File: config.mk
export PLATFORM = ihp-sg13g2
export DESIGN_NAME = fpcvt_rr_sched
export DESIGN_NICKNAME = d
export VERILOG_FILES = /design/src/rtl/fpcvt_rr_sched_pkg.sv /design/src/rtl/fpcvt_rr_sched_fpcvt.sv /design/src/rtl/fpcvt_rr_sched_rr_arbiter.sv /design/src/rtl/fpcvt_rr_sched.sv
export SDC_FILE = /design/constraint.sdc
export NUM_CORES = 1
export LEC_CHECK = 0
export ABC_AREA = 0
export BUFFER_PORTS_ARGS = -buffer_cell sg13g2_buf_2
export CORE_ASPECT_RATIO = 0.75
export CORE_MARGIN = 20
export CORE_UTILIZATION = 45
export CTS_CLUSTER_DIAMETER = 200
export DETAILED_ROUTE_END_ITERATION = 8
export GPL_ROUTABILITY_DRIVEN = 0
export PLACE_DENSITY_LB_ADDON = 0.08
export SLEW_MARGIN = 20
export SYNTH_ARGS = -nofsm -noshare
export SYNTH_HDL_FRONTEND = slang
export SYNTH_SLANG_ARGS = --single-unit
File: constraint.sdc
create_clock -name clk -period 3.5 [get_ports clk]
set_input_delay 0.7 -clock clk [delete_from_list [all_inputs] [get_ports clk]]
set_output_delay 0.7 -clock clk [all_outputs]
set_load 0.005 [all_outputs]
File: src/rtl/fpcvt_rr_sched_pkg.sv
// Shared constants and types for the round-robin FPCVT scheduler:
// sample/float field widths, result-register state encoding and the float result record.
package fpcvt_rr_sched_pkg;

  localparam int FP_DW = 12;
  localparam int FP_EW = 3;
  localparam int FP_FW = 4;

  typedef enum logic {
    ST_EMPTY = 1'b0,
    ST_FULL  = 1'b1
  } st_e;

  typedef struct packed {
    logic             s;
    logic [FP_EW-1:0] e;
    logic [FP_FW-1:0] f;
  } fp_t;

endpackage

File: src/rtl/fpcvt_rr_sched_fpcvt.sv
// Combinational 12-bit two's complement to sign/exponent/significand converter.
// Value represented is F * 2^E, rounded half-up, saturating at E=7 F=4'hF.
module fpcvt
  import fpcvt_rr_sched_pkg::*;
(
  input  logic [FP_DW-1:0] i_d,
  output fp_t              o_fp
);

  logic [FP_DW-1:0] w_mag;
  logic [FP_EW-1:0] w_e;
  logic [FP_FW:0]   w_shx;
  logic [FP_FW:0]   w_sum;

  // magnitude and exponent taken from the position of the leading one
  always_comb begin
    w_mag = i_d[FP_DW-1] ? (~i_d + 12'd1) : i_d;
    w_e   = 3'd0;
    for (int p = 4; p <= 10; p++) begin
      if (w_mag[p]) begin
        w_e = 3'(p - 3);
      end else begin
        w_e = w_e;
      end
    end
  end

  // w_shx holds the four significand bits plus the first dropped bit for rounding
  assign w_shx = 5'({w_mag, 1'b0} >> w_e);
  assign w_sum = {1'b0, w_shx[4:1]} + {4'd0, w_shx[0]};

  // rounding carry bumps the exponent; at the top exponent it saturates instead
  always_comb begin
    o_fp.s = i_d[FP_DW-1];
    if (w_mag[FP_DW-1]) begin
      o_fp.e = 3'd7;
      o_fp.f = 4'hF;
    end else if (w_sum[FP_FW]) begin
      if (w_e == 3'd7) begin
        o_fp.e = 3'd7;
        o_fp.f = 4'hF;
      end else begin
        o_fp.e = w_e + 3'd1;
        o_fp.f = 4'h8;
      end
    end else begin
      o_fp.e = w_e;
      o_fp.f = w_sum[FP_FW-1:0];
    end
  end

endmodule

File: src/rtl/fpcvt_rr_sched_rr_arbiter.sv
// Combinational round-robin picker: first asserted request at or after i_ptr,
// ascending with wrap. Produces a one-hot grant and its binary index.
module rr_arbiter #(
  parameter int NREQ = 4,
  parameter int IDW  = 2
) (
  input  logic [NREQ-1:0] i_req,
  input  logic [IDW-1:0]  i_ptr,
  output logic [NREQ-1:0] o_gnt,
  output logic [IDW-1:0]  o_gnt_idx
);

  // scan NREQ positions starting at the pointer, keep the first hit
  always_comb begin
    logic         found;
    logic [IDW:0] idx;
    o_gnt     = '0;
    o_gnt_idx = '0;
    found     = 1'b0;
    idx       = '0;
    for (int i = 0; i < NREQ; i++) begin
      idx = {1'b0, i_ptr} + (IDW+1)'(i);
      if (idx >= (IDW+1)'(NREQ)) begin
        idx = idx - (IDW+1)'(NREQ);
      end else begin
        idx = idx;
      end
      if (!found && i_req[idx[IDW-1:0]]) begin
        found                   = 1'b1;
        o_gnt[idx[IDW-1:0]]     = 1'b1;
        o_gnt_idx               = idx[IDW-1:0];
      end else begin
        found = found;
      end
    end
  end

endmodule

File: src/rtl/fpcvt_rr_sched.sv
// Round-robin scheduler sharing one FPCVT converter among NREQ requesters,
// with a single-entry valid/ready result stage and a saturating delivery counter.
module fpcvt_rr_sched
  import fpcvt_rr_sched_pkg::*;
#(
  parameter int NREQ = 4,
  parameter int IDW  = 2,
  parameter int CNTW = 16
) (
  input  logic                  clk,
  input  logic                  rst_n,
  input  logic [NREQ-1:0]       req_valid,
  input  logic [NREQ*FP_DW-1:0] req_data,
  output logic [NREQ-1:0]       req_ready,
  output logic                  out_valid,
  input  logic                  out_ready,
  output logic [IDW-1:0]        out_id,
  output logic                  out_S,
  output logic [FP_EW-1:0]      out_E,
  output logic [FP_FW-1:0]      out_F,
  output logic [CNTW-1:0]       conv_cnt
);

  st_e              r_state;
  st_e              w_state_nxt;
  logic [IDW-1:0]   r_rr_ptr;
  logic [IDW-1:0]   r_id;
  fp_t              r_fp;
  logic [CNTW-1:0]  r_cnt;

  logic [NREQ-1:0]  w_gnt;
  logic [IDW-1:0]   w_gnt_idx;
  logic [FP_DW-1:0] w_mux_d;
  fp_t              w_fp;
  logic             w_can_acc;
  logic             w_accept;
  logic             w_drain;

  rr_arbiter #(
    .NREQ(NREQ),
    .IDW (IDW)
  ) u_arb (
    .i_req    (req_valid),
    .i_ptr    (r_rr_ptr),
    .o_gnt    (w_gnt),
    .o_gnt_idx(w_gnt_idx)
  );

  assign w_mux_d = req_data[int'(w_gnt_idx)*FP_DW +: FP_DW];

  fpcvt u_cvt (
    .i_d (w_mux_d),
    .o_fp(w_fp)
  );

  // result-register state
  always_ff @(posedge clk or negedge rst_n) begin
    if (!rst_n) begin
      r_state <= ST_EMPTY;
    end else begin
      r_state <= w_state_nxt;
    end
  end

  // next-state: a drain paired with a fresh accept keeps the stage full
  always_comb begin
    case (r_state)
      ST_EMPTY: w_state_nxt = w_accept ? ST_FULL : ST_EMPTY;
      ST_FULL:  w_state_nxt = (w_drain && !w_accept) ? ST_EMPTY : ST_FULL;
      default:  w_state_nxt = ST_EMPTY;
    endcase
  end

  // handshake decode; rst_n gating keeps req_ready low throughout reset
  always_comb begin
    w_can_acc = (r_state == ST_EMPTY) || out_ready;
    w_accept  = rst_n && w_can_acc && (|w_gnt);
    w_drain   = (r_state == ST_FULL) && out_ready;
    req_ready = w_accept ? w_gnt : '0;
  end

  // round-robin pointer moves past the winner only on accept
  always_ff @(posedge clk or negedge rst_n) begin
    if (!rst_n) begin
      r_rr_ptr <= '0;
    end else if (w_accept) begin
      r_rr_ptr <= (w_gnt_idx == IDW'(NREQ - 1)) ? '0 : (w_gnt_idx + IDW'(1));
    end else begin
      r_rr_ptr <= r_rr_ptr;
    end
  end

  // result register, loaded with the converter output of the granted sample
  always_ff @(posedge clk or negedge rst_n) begin
    if (!rst_n) begin
      r_id <= '0;
      r_fp <= '0;
    end else if (w_accept) begin
      r_id <= w_gnt_idx;
      r_fp <= w_fp;
    end else begin
      r_id <= r_id;
      r_fp <= r_fp;
    end
  end

  // delivered-result counter, saturating at all ones
  always_ff @(posedge clk or negedge rst_n) begin
    if (!rst_n) begin
      r_cnt <= '0;
    end else if (w_drain && (r_cnt != {CNTW{1'b1}})) begin
      r_cnt <= r_cnt + CNTW'(1);
    end else begin
      r_cnt <= r_cnt;
    end
  end

  assign out_valid = (r_state == ST_FULL);
  assign out_id    = r_id;
  assign out_S     = r_fp.s;
  assign out_E     = r_fp.e;
  assign out_F     = r_fp.f;
  assign conv_cnt  = r_cnt;

endmodule

After elaboration in Yosys (flattened, before gate mapping):

Cells that the tools add are included.
W data, S select, Z words.

* logic and storage cells: 107
* bits of input ports: 55
* output and inout bits: 31
* register bits after elaboration: 29

* bitwise logic cells: 5
* $lt $le $gt $ge: 12
* multiplexer cells: 47
* add/subtract/negate cells: 12
* equality and inequality tests: 3
* reductions and logical operators: 18
* multipliers: 1
* shift operators: 2

Operators by type and width (number)
* $shiftx A48 B7 Y12: 1
* $mux W2: 11
* $mux W7: 3
* $mux W4: 5
* $add A16 B1 Y16 const B: 1
* $ne A16 B16 Y1 const B: 1
* $mux W1: 14
* $shr A13 B3 Y5: 1
* $add A12 B1 Y12 const B: 1
* $logic_and A1 B1 Y1: 12
* $lt A2 B3 Y1 const B: 4
* $mux W12: 1
* $mux W3: 4
* $not A12 Y12: 1
* $or A4 B4 Y4: 3
* $ge A3 B3 Y1 const B: 3
* $bmux W1 S2: 4
* $demux W1 S2: 4
* $ge A2 B1 Y1 const B: 4
* $sub A2 B1 Y2 const B: 4
* $add A2 B2 Y3 const B: 2
* $add A4 B1 Y5: 1
* $logic_not A1 Y1: 4
* $mul A2 B2 Y4 const B: 1
* other kinds (10): 10

Depth between registers and ports, before layout:

Gate-level depths: netlist of run 1.

* depth in word-level cells: 30
* depth in mapped cells: 21
* depth with buffers taken out: 14

By module:

Synthesis of run 1 repeated with hierarchy kept, for this count alone.

* cell total of the unflattened synthesis: 374
* area, all modules: 5386.8 sq um

By module, submodules not included
* fpcvt_rr_sched: seq. area each 1420.7 sq um, cells each 135, area each 2825.0 sq um, instances 1
* fpcvt: seq. area each 0.0 sq um, cells each 205, area each 2253.4 sq um, instances 1
* rr_arbiter: seq. area each 0.0 sq um, cells each 34, area each 308.4 sq um, instances 1

Worst setup path before layout of run 1:

No wires, ideal clock.

* kind: in2reg
* from: input port req_valid[0]
* to: register r_fp, in the netlist out_E[0]
* required time: 3.373 ns
* setup slack: 0.329 ns
* data arrival time: 3.044 ns
* library setup time: 0.127 ns
* path buffers: 7
* stages on the path: 20
* cells stage by stage: buf_8 nand2b_1 a21oi_1 nor3_1 buf_4 mux4_1 buf_4 nor4_2 buf_8 a221oi_1 or4_1 buf_1 o21ai_1 buf_4 mux2_1 a22oi_1 and2_1 buf_8 a221oi_1 nor3_2

* longest elaborated chain between the ends: 28
* elaborated cells between the ends (all ways): 49
* classes of those cells: add/sub (3); mul (1); eq/ne (1); shift (2); mux (30); bitwise (4); reduce/logical (8)

Ends and longest elaborated chain
* start, declared: RTL line fpcvt_rr_sched.sv:12 `input logic [NREQ-1:0] req_valid,`
* $bmux W1 S2: RTL line fpcvt_rr_sched_rr_arbiter.sv:28 `if (!found && i_req[idx[IDW-1:0]]) begin`
* $mux W1 (implied by the code): RTL line fpcvt_rr_sched_rr_arbiter.sv:28
* $mux W1: RTL line fpcvt_rr_sched_rr_arbiter.sv:28
* $logic_not A1 Y1: RTL line fpcvt_rr_sched_rr_arbiter.sv:28
* $logic_and A1 B1 Y1: RTL line fpcvt_rr_sched_rr_arbiter.sv:28
* $mux W1: RTL line fpcvt_rr_sched_rr_arbiter.sv:28
* $logic_not A1 Y1: RTL line fpcvt_rr_sched_rr_arbiter.sv:28
* $logic_and A1 B1 Y1: RTL line fpcvt_rr_sched_rr_arbiter.sv:28
* [... 8 more ...]
* $mux W12: RTL line fpcvt_rr_sched_fpcvt.sv:17 `w_mag = i_d[FP_DW-1] ? (~i_d + 12'd1) : i_d;`
* $mux W1: RTL line fpcvt_rr_sched_fpcvt.sv:20 `if (w_mag[p]) begin`
* $mux W2 (2 in series): RTL line fpcvt_rr_sched_fpcvt.sv:20
* $mux W3 (4 in series): RTL line fpcvt_rr_sched_fpcvt.sv:20
* $shr A13 B3 Y5, or another cell as far along: RTL line fpcvt_rr_sched_fpcvt.sv:29 `assign w_shx = 5'({w_mag, 1'b0} >> w_e);`
* $add A4 B1 Y5 / $mux W7 (equally long branches): RTL line fpcvt_rr_sched_fpcvt.sv:30, fpcvt_rr_sched_fpcvt.sv:39
* $mux W7: RTL line fpcvt_rr_sched_fpcvt.sv:38 `end else if (w_sum[FP_FW]) begin`
* $mux W7: RTL line fpcvt_rr_sched_fpcvt.sv:35 `if (w_mag[FP_DW-1]) begin`
* end signal, assigned: RTL line fpcvt_rr_sched.sv:100 `r_fp <= w_fp;`
* end signal, assigned: RTL line fpcvt_rr_sched.sv:103 `r_fp <= r_fp;`
* end, declared: RTL line fpcvt_rr_sched.sv:28 `fp_t r_fp;`

Parallel ways exist; a longest one is shown, timed or not. The select of a mux whose other input is x is not followed.
A chain may end at the register's enable or synchronous reset.

Final worst setup path of run 1:

* from: input port req_valid[2]
* to: register r_fp, in the netlist out_F[1]

* longest elaborated chain between the ends: 28
* elaborated cells between the ends (all ways): 48
* classes of those cells: add/sub (2); mul (1); eq/ne (1); shift (2); mux (30); bitwise (4); reduce/logical (8)

Ends and longest elaborated chain (RTL line)
* $bmux W1 S2: fpcvt_rr_sched_rr_arbiter.sv:28
* $mux W1 (implied by the code): fpcvt_rr_sched_rr_arbiter.sv:28
* $mux W1: fpcvt_rr_sched_rr_arbiter.sv:28
* $logic_not A1 Y1: fpcvt_rr_sched_rr_arbiter.sv:28
* $logic_and A1 B1 Y1: fpcvt_rr_sched_rr_arbiter.sv:28
* $mux W1: fpcvt_rr_sched_rr_arbiter.sv:28
* $logic_not A1 Y1: fpcvt_rr_sched_rr_arbiter.sv:28
* $logic_and A1 B1 Y1: fpcvt_rr_sched_rr_arbiter.sv:28
* [... 8 more ...]
* $mux W12: fpcvt_rr_sched_fpcvt.sv:17
* $mux W1: fpcvt_rr_sched_fpcvt.sv:20
* $mux W2 (2 in series): fpcvt_rr_sched_fpcvt.sv:20
* $mux W3 (4 in series): fpcvt_rr_sched_fpcvt.sv:20
* $shr A13 B3 Y5 / $eq A3 B3 Y1 (equally long branches): fpcvt_rr_sched_fpcvt.sv:29, fpcvt_rr_sched_fpcvt.sv:39
* $add A4 B1 Y5 / $mux W7 (equally long branches): fpcvt_rr_sched_fpcvt.sv:30, fpcvt_rr_sched_fpcvt.sv:39
* $mux W7: fpcvt_rr_sched_fpcvt.sv:38
* $mux W7: fpcvt_rr_sched_fpcvt.sv:35

Parallel ways exist; a longest one is shown, timed or not. The select of a mux whose other input is x is not followed.

==> impl_metrics.json, run 1 <==
{
  "cts_resized": 0,
  "viasPerCell": 6.07,
  "dr_total_vias": 2902,
  "clockBufferDepth": 2,
  "maxCapViolations": 0,
  "synth_nets": 417,
  "peakVddDrop_mv": 4.21,
  "r2r_slack_ns": 0.43,
  "antenna_found_initial": 0,
  "drv_fanout": 0,
  "p_per_area_nw_per_um2": 374,
  "track_usage": 0.0759,
  "cts_sinks": 29,
  "min_to": "conv_cnt[9]$_DFFE_PN0P_",
  "dieArea_um2": 22100,
  "synth_area_um2": 5290,
  "finalHoldViolCount": 0,
  "yosysWarnings": 1,
  "cts_tree": "done",
  "crit_fanout": 8,
  "ctsHtreeMaxLevel": 3,
  "path_class": "in2reg",
  "worst_r2r_path_depth": 18,
  "antenna_left": 0,
  "finalSetupViolCount": 0,
  "die_w_um": 165,
  "layout_common_cells": "buf_2 (88), buf_1 (40), inv_1 (33)",
  "avgRoutedWirePerCell_um": 26.0,
  "fmax_ghz": 0.310,
  "hp-start": "conv_cnt[9]$_DFFE_PN0P_",
  "initial_core_util": 0.467,
  "finalSetupTns_ns": 0,
  "yosysSeqAreaShare": 0.269,
  "cts_made_buffers": 9,
  "wl_um": 12400,
  "post-route-util": 0.550,
  "drtPass1Iterations": 4,
  "area_delta_synth_final_pct": 17.8,
  "coreArea_um2": 11300,
  "die_h_um": 134,
  "port_buffers": 85,
  "placedCellCount": 466,
  "hold_buffers": 0,
  "cts_setup_buffers": 0,
  "slew_headroom": 0.877,
  "crit_arrival_ns": 3.30,
  "drtIter0Drc": 172,
  "r2r-start": "r_rr_ptr[1]$_DFFE_PN0P_",
  "synth_seq_cells": 29,
  "drv_slew": 0,
  "taps": 0,
  "grt_max_degree": 9,
  "yosysUniqueCellTypes": 37,
  "synth_cells": 362,
  "dp_hpwl_um": 10600,
  "drc": 0,
  "finalNetCount": 532,
  "worst_pin_slew_ns": 0.308,
  "drive_above_1_share": 0.241,
  "post-route-min-period_ns": 3.22,
  "r2r_end": "out_F[1]$_DFFE_PN0P_",
  "holdPathStages": 1,
  "cp-end-kind": "flip-flop",
  "hp-class": "reg2reg",
  "avgSynthCellArea_um2": 14.6,
  "grt_overflow": 0,
  "ys.flop_type": "dfrbpq_1",
  "finClkSkew_ns": 0.00419,
  "grt_first_pass_wirelength_um": 19500,
  "cts_root_buf": "buf_4",
  "rows": 24,
  "critical_path_required_ns": 3.58,
  "insertion_delay_ns": 0.21,
  "final_cells": 478,
  "ioPinCount": 86,
  "critPathLaunchType": "input port",
  "fin_crit_sh": 0.921,
  "rsz0062_at_grt": "no",
  "leakagePower_nw": 347,
  "path_clk_slew_ns": 0.04,
  "grt_pass1_vias": 3067,
  "antennaDiodeCount": 0,
  "layout_commonest_cell": "buf_2",
  "status": "completed"
}
[cell usage after synthesis (3+ instances only)]
cell,n,area share
a21o_1,10,0.024
a21oi_1,17,0.029
a221oi_1,9,0.025
a22oi_1,9,0.018
and2_1,15,0.026
and4_1,4,0.011
buf_1,8,0.011
buf_2,8,0.014
buf_4,5,0.014
buf_8,6,0.027
dfrbpq_1,29,0.27
inv_1,30,0.031
mux2_1,7,0.024
mux4_1,16,0.12
nand2_1,28,0.038
nand2b_1,10,0.017
nand3_1,13,0.022
nand3b_1,5,0.012
nand4_1,9,0.019
nor2_1,25,0.034
nor2b_1,8,0.014
nor3_1,18,0.031
nor3_2,4,0.012
nor4_1,5,0.010
nor4_2,4,0.016
o21ai_1,21,0.036
or2_1,3,0.0051
or3_1,3,0.0072
xnor2_1,18,0.049
xor2_1,4,0.011
[sequential cells by signal (all words and copies together) (netlist names)]
register,cells
conv_cnt,16
out_E,3
out_id,2
out_S,1
out_valid,1
out_F,4
r_rr_ptr,2
[how the worst max path moves through the flow]
stage                       startpoint                   end  slack, ns  cells past startpoint
after global placement    req_valid[2]  out_F[1]$_DFFE_PN0P_       0.14                     18
after detailed placement  req_valid[2]  out_E[0]$_DFFE_PN0P_       0.08                     18
after global routing      req_valid[2]  out_F[1]$_DFFE_PN0P_       0.08                     18
after floorplan           req_valid[0]  out_E[0]$_DFFE_PN0P_       0.33                     20
final                     req_valid[2]  out_F[1]$_DFFE_PN0P_       0.28                     18
after CTS                 req_valid[2]  out_E[0]$_DFFE_PN0P_       0.30                     18
[kinds of logic (layout without fill, tap and decap cells)]
kind of cell,Yosys count,after routing,synth area share
simple gates,163,163,0.297
compound gates,67,67,0.135
buf+inv,57,173,0.0961
flops,29,29,0.269
mux,24,24,0.143
xor+xnor,22,22,0.0604
[layout make-up]
class / instances / area [um^2]
sequential: 29 / 1420
clock inverter: 3 / 16.3
timing repair buffer: 131 / 1140
inverter: 30 / 163
multi-input combinational: 276 / 3360
clock buffer: 9 / 131
fill: 663 / 5090
[worst max-delay path: stages]
cell	delay (ns)
buf_2	0.08
nor2b_1	0.08
and2_1	0.08
nor3_1	0.15
buf_8	0.15
buf_4	0.16
buf_2	0.16
mux4_1	0.33
nor3_1	0.12
nand4_1	0.18
and3_1	0.19
o21ai_1	0.15
mux2_1	0.23
a21oi_1	0.19
buf_1	0.13
nor2_1	0.04
nor4_1	0.11
a221oi_1	0.07
[power breakdown]
group | switching (mW) | internal [mW] | total [mW]
logic | 0.820 | 0.711 | 1.53
clock network | 0.0794 | 0.0963 | 0.176
registers | 0.0494 | 0.577 | 0.627
[stage by stage]
stage | area, um^2 | setup WS (ns) | total power, mW | hold slack [ns]
after floorplan | 5290 | 0.329 | 1.83 | 0.270
after global placement | 6090 | 0.136 | 2.14 | 0.281
after detailed placement | 6090 | 0.0837 | 2.15 | 0.286
after CTS | 6230 | 0.304 | 2.33 | 0.297
after global routing | 6230 | 0.0762 | 2.50 | 0.315
final | 6230 | 0.275 | 2.33 | 0.291
[per-layer routing]
layer	global-route usage	wire, um	vias to the layer above	part of all wire
Metal2	0.195	7020	1302	0.57
Metal4	0.000207	149	0	0.012
Metal1	-	-	1557	-
Metal3	0.117	5250	43	0.42
Metal5	0	0	-	0
Note: power is estimated with default switching activity, not from simulation.
==> run 2: changes to the inputs <==
- PLACE_DENSITY: not set -> 0.73
- PLACE_DENSITY_LB_ADDON: 0.08 -> not set
==> impl_metrics.json, run 2 (synthesized netlist as in run 1, its figures left out) <==
{
  "status": "completed",
  "layout_commonest_cell": "buf_2",
  "finClkSkew_ns": 0.00399,
  "critical_path_required_ns": 3.60,
  "viasPerCell": 6.24,
  "maxCapViolations": 0,
  "setup_slack_ns": 0.181,
  "hp-start": "conv_cnt[9]$_DFFE_PN0P_",
  "finalHoldViolCount": 0,
  "hp-class": "reg2reg",
  "cts_sinks": 29,
  "cts_root_buf": "buf_4",
  "fmax_ghz": 0.301,
  "nFillCells": 672,
  "ioPinCount": 86,
  "cts_tree": "done",
  "drtPass1Iterations": 4,
  "post-place-ws_ns": -0.102,
  "cp-end-kind": "flip-flop",
  "leakagePower_nw": 345,
  "initial_core_util": 0.467,
  "rsz0062_at_grt": "no",
  "worst_r2r_path_depth": 19,
  "drive_above_1_share": 0.243,
  "worst_pin_slew_ns": 0.306,
  "crit_fanout": 8,
  "drtIter0Drc": 177,
  "layout_common_cells": "buf_2 (89), buf_1 (43), inv_1 (33)",
  "antenna_found_initial": 0,
  "critPathLaunchType": "input port",
  "avgRoutedWirePerCell_um": 25.8,
  "setup.worst_path.start": "req_valid[2]",
  "taps": 0,
  "antennaDiodeCount": 0,
  "wl_um": 12400,
  "drc": 0,
  "dr_total_vias": 3001,
  "grt_first_pass_wirelength_um": 19400,
  "hold_buffers": 0,
  "antenna_left": 0,
  "peakVddDrop_mv": 3.60,
  "r2r-start": "r_rr_ptr[1]$_DFFE_PN0P_",
  "port_buffers": 85,
  "grt_overflow": 0,
  "finalSetupViolCount": 0,
  "die_h_um": 134,
  "dieArea_um2": 22100,
  "p_per_area_nw_per_um2": 376,
  "p_total_mw": 2.35,
  "die_w_um": 165,
  "fin_crit_sh": 0.948,
  "track_usage": 0.0755,
  "r2r_slack_ns": 0.38,
  "multiInputGateArea_um2": 3370,
  "ctsHtreeMaxLevel": 3,
  "slew_headroom": 0.878,
  "cts_made_buffers": 9,
  "final-seq-area_um2": 1420,
  "insertion_delay_ns": 0.22,
  "grt_pass1_vias": 3065,
  "largest_reg_flops": 16,
  "rows": 24,
  "drv_fanout": 0,
  "grt_max_degree": 9,
  "path_class": "in2reg",
  "finalNetCount": 535,
  "coreArea_um2": 11300,
  "holdPathStages": 1,
  "clockBufferDepth": 2,
  "post-route-min-period_ns": 3.32,
  "crit_arrival_ns": 3.42,
  "path_clk_slew_ns": 0.04,
  "dp_hpwl_um": 10500,
  "area_delta_synth_final_pct": 18.4,
  "drv_slew": 0
}
[run 2: critical path: stages]
cell and delay (ns):
buf_2 0.08, nor2b_1 0.09, and2_1 0.09, nor3_1 0.19, buf_8 0.15, buf_4 0.14
buf_2 0.16, mux4_1 0.29, and2_1 0.10, nor3_1 0.14, and3_1 0.27, buf_1 0.14
nand2_1 0.06, mux2_1 0.14, a21o_1 0.12, a22oi_1 0.15, nand2_2 0.14, nor4_1 0.21
nor3_2 0.06
[run 2: per-layer routing]
metal,routed length [um],share of wire,track usage,vias up
Metal1,-,-,-,1566
Metal2,6530,0.53,0.186,1375
Metal3,5650,0.45,0.123,60
Metal4,244,0.020,0,0
Metal5,0,0,0,-
[run 2: final cells by class]
class | count | share of cell area
Multi-Input combinational cell | 276 | 0.539
Timing Repair Buffer | 134 | 0.185
Sequential cell | 29 | 0.227
Clock inverter | 3 | 0.00261
Inverter | 30 | 0.0261
Clock buffer | 9 | 0.0209
[run 2: stage by stage]
stage / area (um^2) / TNS (ns) / hold WS [ns] / util / std cells
floorplan: 5290 / 0 / 0.270 / - / 362
global placement: 6070 / -0.0788 / 0.281 / 0.536 / 465
detailed placement: 6070 / -0.482 / 0.283 / 0.536 / 465
CTS: 6220 / 0 / 0.294 / 0.549 / 477
global route: 6260 / 0 / 0.309 / 0.553 / 481
finish: 6260 / 0 / 0.298 / 0.553 / 481
[run 2: worst paths after layout]
kind	endpoint
min reg2reg	conv_cnt[9]$_DFFE_PN0P_
min	conv_cnt[9]$_DFFE_PN0P_
max	out_E[0]$_DFFE_PN0P_
max reg2reg	out_E[0]$_DFFE_PN0P_
min in group asynchronous	out_valid$_DFF_PN0_
max in group asynchronous	out_F[1]$_DFFE_PN0P_
[run 2: repair_timing]
action	in CTS	in global routing
setup buffers	0	4
gates resized for setup	0	2
setup endpoints to repair	0	6
[run 2: power breakdown]
part           switching [mW]  internal, mW
registers              0.0503         0.577
clock network          0.0808        0.0963
logic                   0.832         0.715
==> run 3: changes to the inputs <==
- GPL_TIMING_DRIVEN: not set -> 0
==> impl_metrics.json, run 3 (synthesized netlist as in run 1, its figures left out) <==
{
  "critical_path_required_ns": 3.60,
  "track_usage": 0.0736,
  "setup_slack_ns": 0.154,
  "drc": 0,
  "die_h_um": 134,
  "slowest_stage": "mux4_1",
  "area_delta_synth_final_pct": 22.2,
  "worst_pin_slew_ns": 0.247,
  "port_buffers": 84,
  "drive_above_1_share": 0.279,
  "grt_first_pass_wirelength_um": 18700,
  "peakVddDrop_mv": 5.18,
  "largest_reg_flops": 16,
  "dp_hpwl_um": 10200,
  "dieArea_um2": 22100,
  "max_stage_delay_ns": 0.30,
  "dpl-instance-area_um2": 6190,
  "finalSetupTns_ns": 0,
  "post-place-ws_ns": -0.536,
  "antennaDiodeCount": 0,
  "worst_r2r_path_depth": 22,
  "wl_metal3_um": 5500,
  "ctsHtreeMaxLevel": 3,
  "slew_headroom": 0.902,
  "path_cells": "buf_2 -> nor2b_1 -> and2_1 -> nor3_1 -> buf_4 -> buf_8 -> mux4_1 -> nor4_2 -> buf_8 -> buf_2 -> a21oi_2 -> xnor2_1 -> buf_1 -> nor3_2 -> mux2_1 -> a21oi_1 -> a221oi_1 -> buf_2 -> or2_1 -> nor4_1 -> nor3_2",
  "drv_slew": 0,
  "wl_um": 12400,
  "worst-path-stages": 21,
  "cts_root_buf": "buf_4",
  "coreArea_um2": 11300,
  "layout_common_cells": "buf_2 (96), inv_1 (33), buf_1 (31)",
  "insertion_delay_ns": 0.22,
  "cts_sinks": 29,
  "finClkSkew_ns": 0.00345,
  "p_per_area_nw_per_um2": 379,
  "avgRoutedWirePerCell_um": 25.5,
  "cts_made_buffers": 9,
  "wl_metal2_um": 6520,
  "rows": 24,
  "finalHoldViolCount": 0,
  "path_clk_slew_ns": 0.04,
  "grt_overflow": 0,
  "grt_max_degree": 9,
  "ioPinCount": 86,
  "fmax_ghz": 0.299,
  "drtIter0Drc": 233,
  "fin_area_um2": 6460,
  "fin_crit_sh": 0.956,
  "taps": 0,
  "initial_core_util": 0.467,
  "path_class": "in2reg",
  "drtPass1Iterations": 4,
  "leakagePower_nw": 339,
  "crit_arrival_ns": 3.44,
  "die_w_um": 165,
  "finalSetupViolCount": 0,
  "whs_ns": 0.301,
  "holdPathStages": 1,
  "finalNetCount": 541,
  "layout_commonest_cell": "buf_2",
  "wl_metal4_um": 404,
  "post-route-min-period_ns": 3.35,
  "grt_pass1_vias": 2998,
  "maxCapViolations": 0,
  "dr_total_vias": 3007,
  "clockBufferDepth": 2,
  "cts_tree": "done",
  "hp-class": "reg2reg",
  "antenna_left": 0,
  "critPathLaunchType": "input port",
  "status": "completed",
  "p_total_mw": 2.45,
  "cp_common_cell": "buf_2",
  "viasPerCell": 6.17,
  "dr.max_layer_used": "Metal4",
  "drv_fanout": 0,
  "cp.buffers_inverters": 7,
  "cp-end-kind": "flip-flop",
  "crit_fanout": 8,
  "crit_family": "simple AND/OR/NAND/NOR gates",
  "antenna_found_initial": 0
}
[run 3: cell count changes in the layout (fill, tap and decap cells not counted), sizes merged]
| cell | previous run | this run |
|---|---|---|
| buf | 143 | 149 |
[run 3: power breakdown]
part / switching [mW] / internal, mW / total, mW
Combinational: 0.839 / 0.806 / 1.65
Sequential: 0.0473 / 0.577 / 0.624
Clock: 0.0827 / 0.0964 / 0.179
[run 3: what timing repair did]
item | CTS | global route
hold buffers | 0 | 0
setup buffers | 2 | 9
gates resized for setup | 2 | 8
pin swaps | 2 | 6
hold endpoints to repair | 0 | 0
endpoints found under the setup margin | 6 | 6
[run 3: per-stage QoR]
step | util | std cells
floorplan | - | 362
finish | 0.571 | 487
global placement | 0.534 | 446
global route | 0.571 | 487
CTS | 0.561 | 478
detailed placement | 0.547 | 465
[run 3: worst paths after layout]
check | start | end | slack, ns
worst max-delay path | req_valid[2] | out_E[0]$_DFFE_PN0P_ | 0.15
worst min-delay path | conv_cnt[2]$_DFFE_PN0P_ | conv_cnt[2]$_DFFE_PN0P_ | 0.30
worst max register to register | r_rr_ptr[1]$_DFFE_PN0P_ | out_E[0]$_DFFE_PN0P_ | 0.28
worst min register to register | conv_cnt[2]$_DFFE_PN0P_ | conv_cnt[2]$_DFFE_PN0P_ | 0.30
max in group asynchronous | rst_n | conv_cnt[0]$_DFFE_PN0P_ | 2.37
min in group asynchronous | rst_n | out_E[1]$_DFFE_PN0P_ | 0.82
[run 3: layout make-up]
cell class / instances / area, um^2
Fill cell: 654 / 4860
Inverter: 30 / 163
Clock buffer: 9 / 131
Clock inverter: 3 / 16.3
Timing Repair Buffer: 114 / 1010
Multi-Input combinational cell: 276 / 3380
Buffer: 26 / 337
Sequential cell: 29 / 1420
[run 3: metal layers]
metal	track usage	vias to the layer above
Metal1	-	1573
Metal2	0.180	1354
Metal3	0.121	80
Metal4	0	0
Metal5	0	-
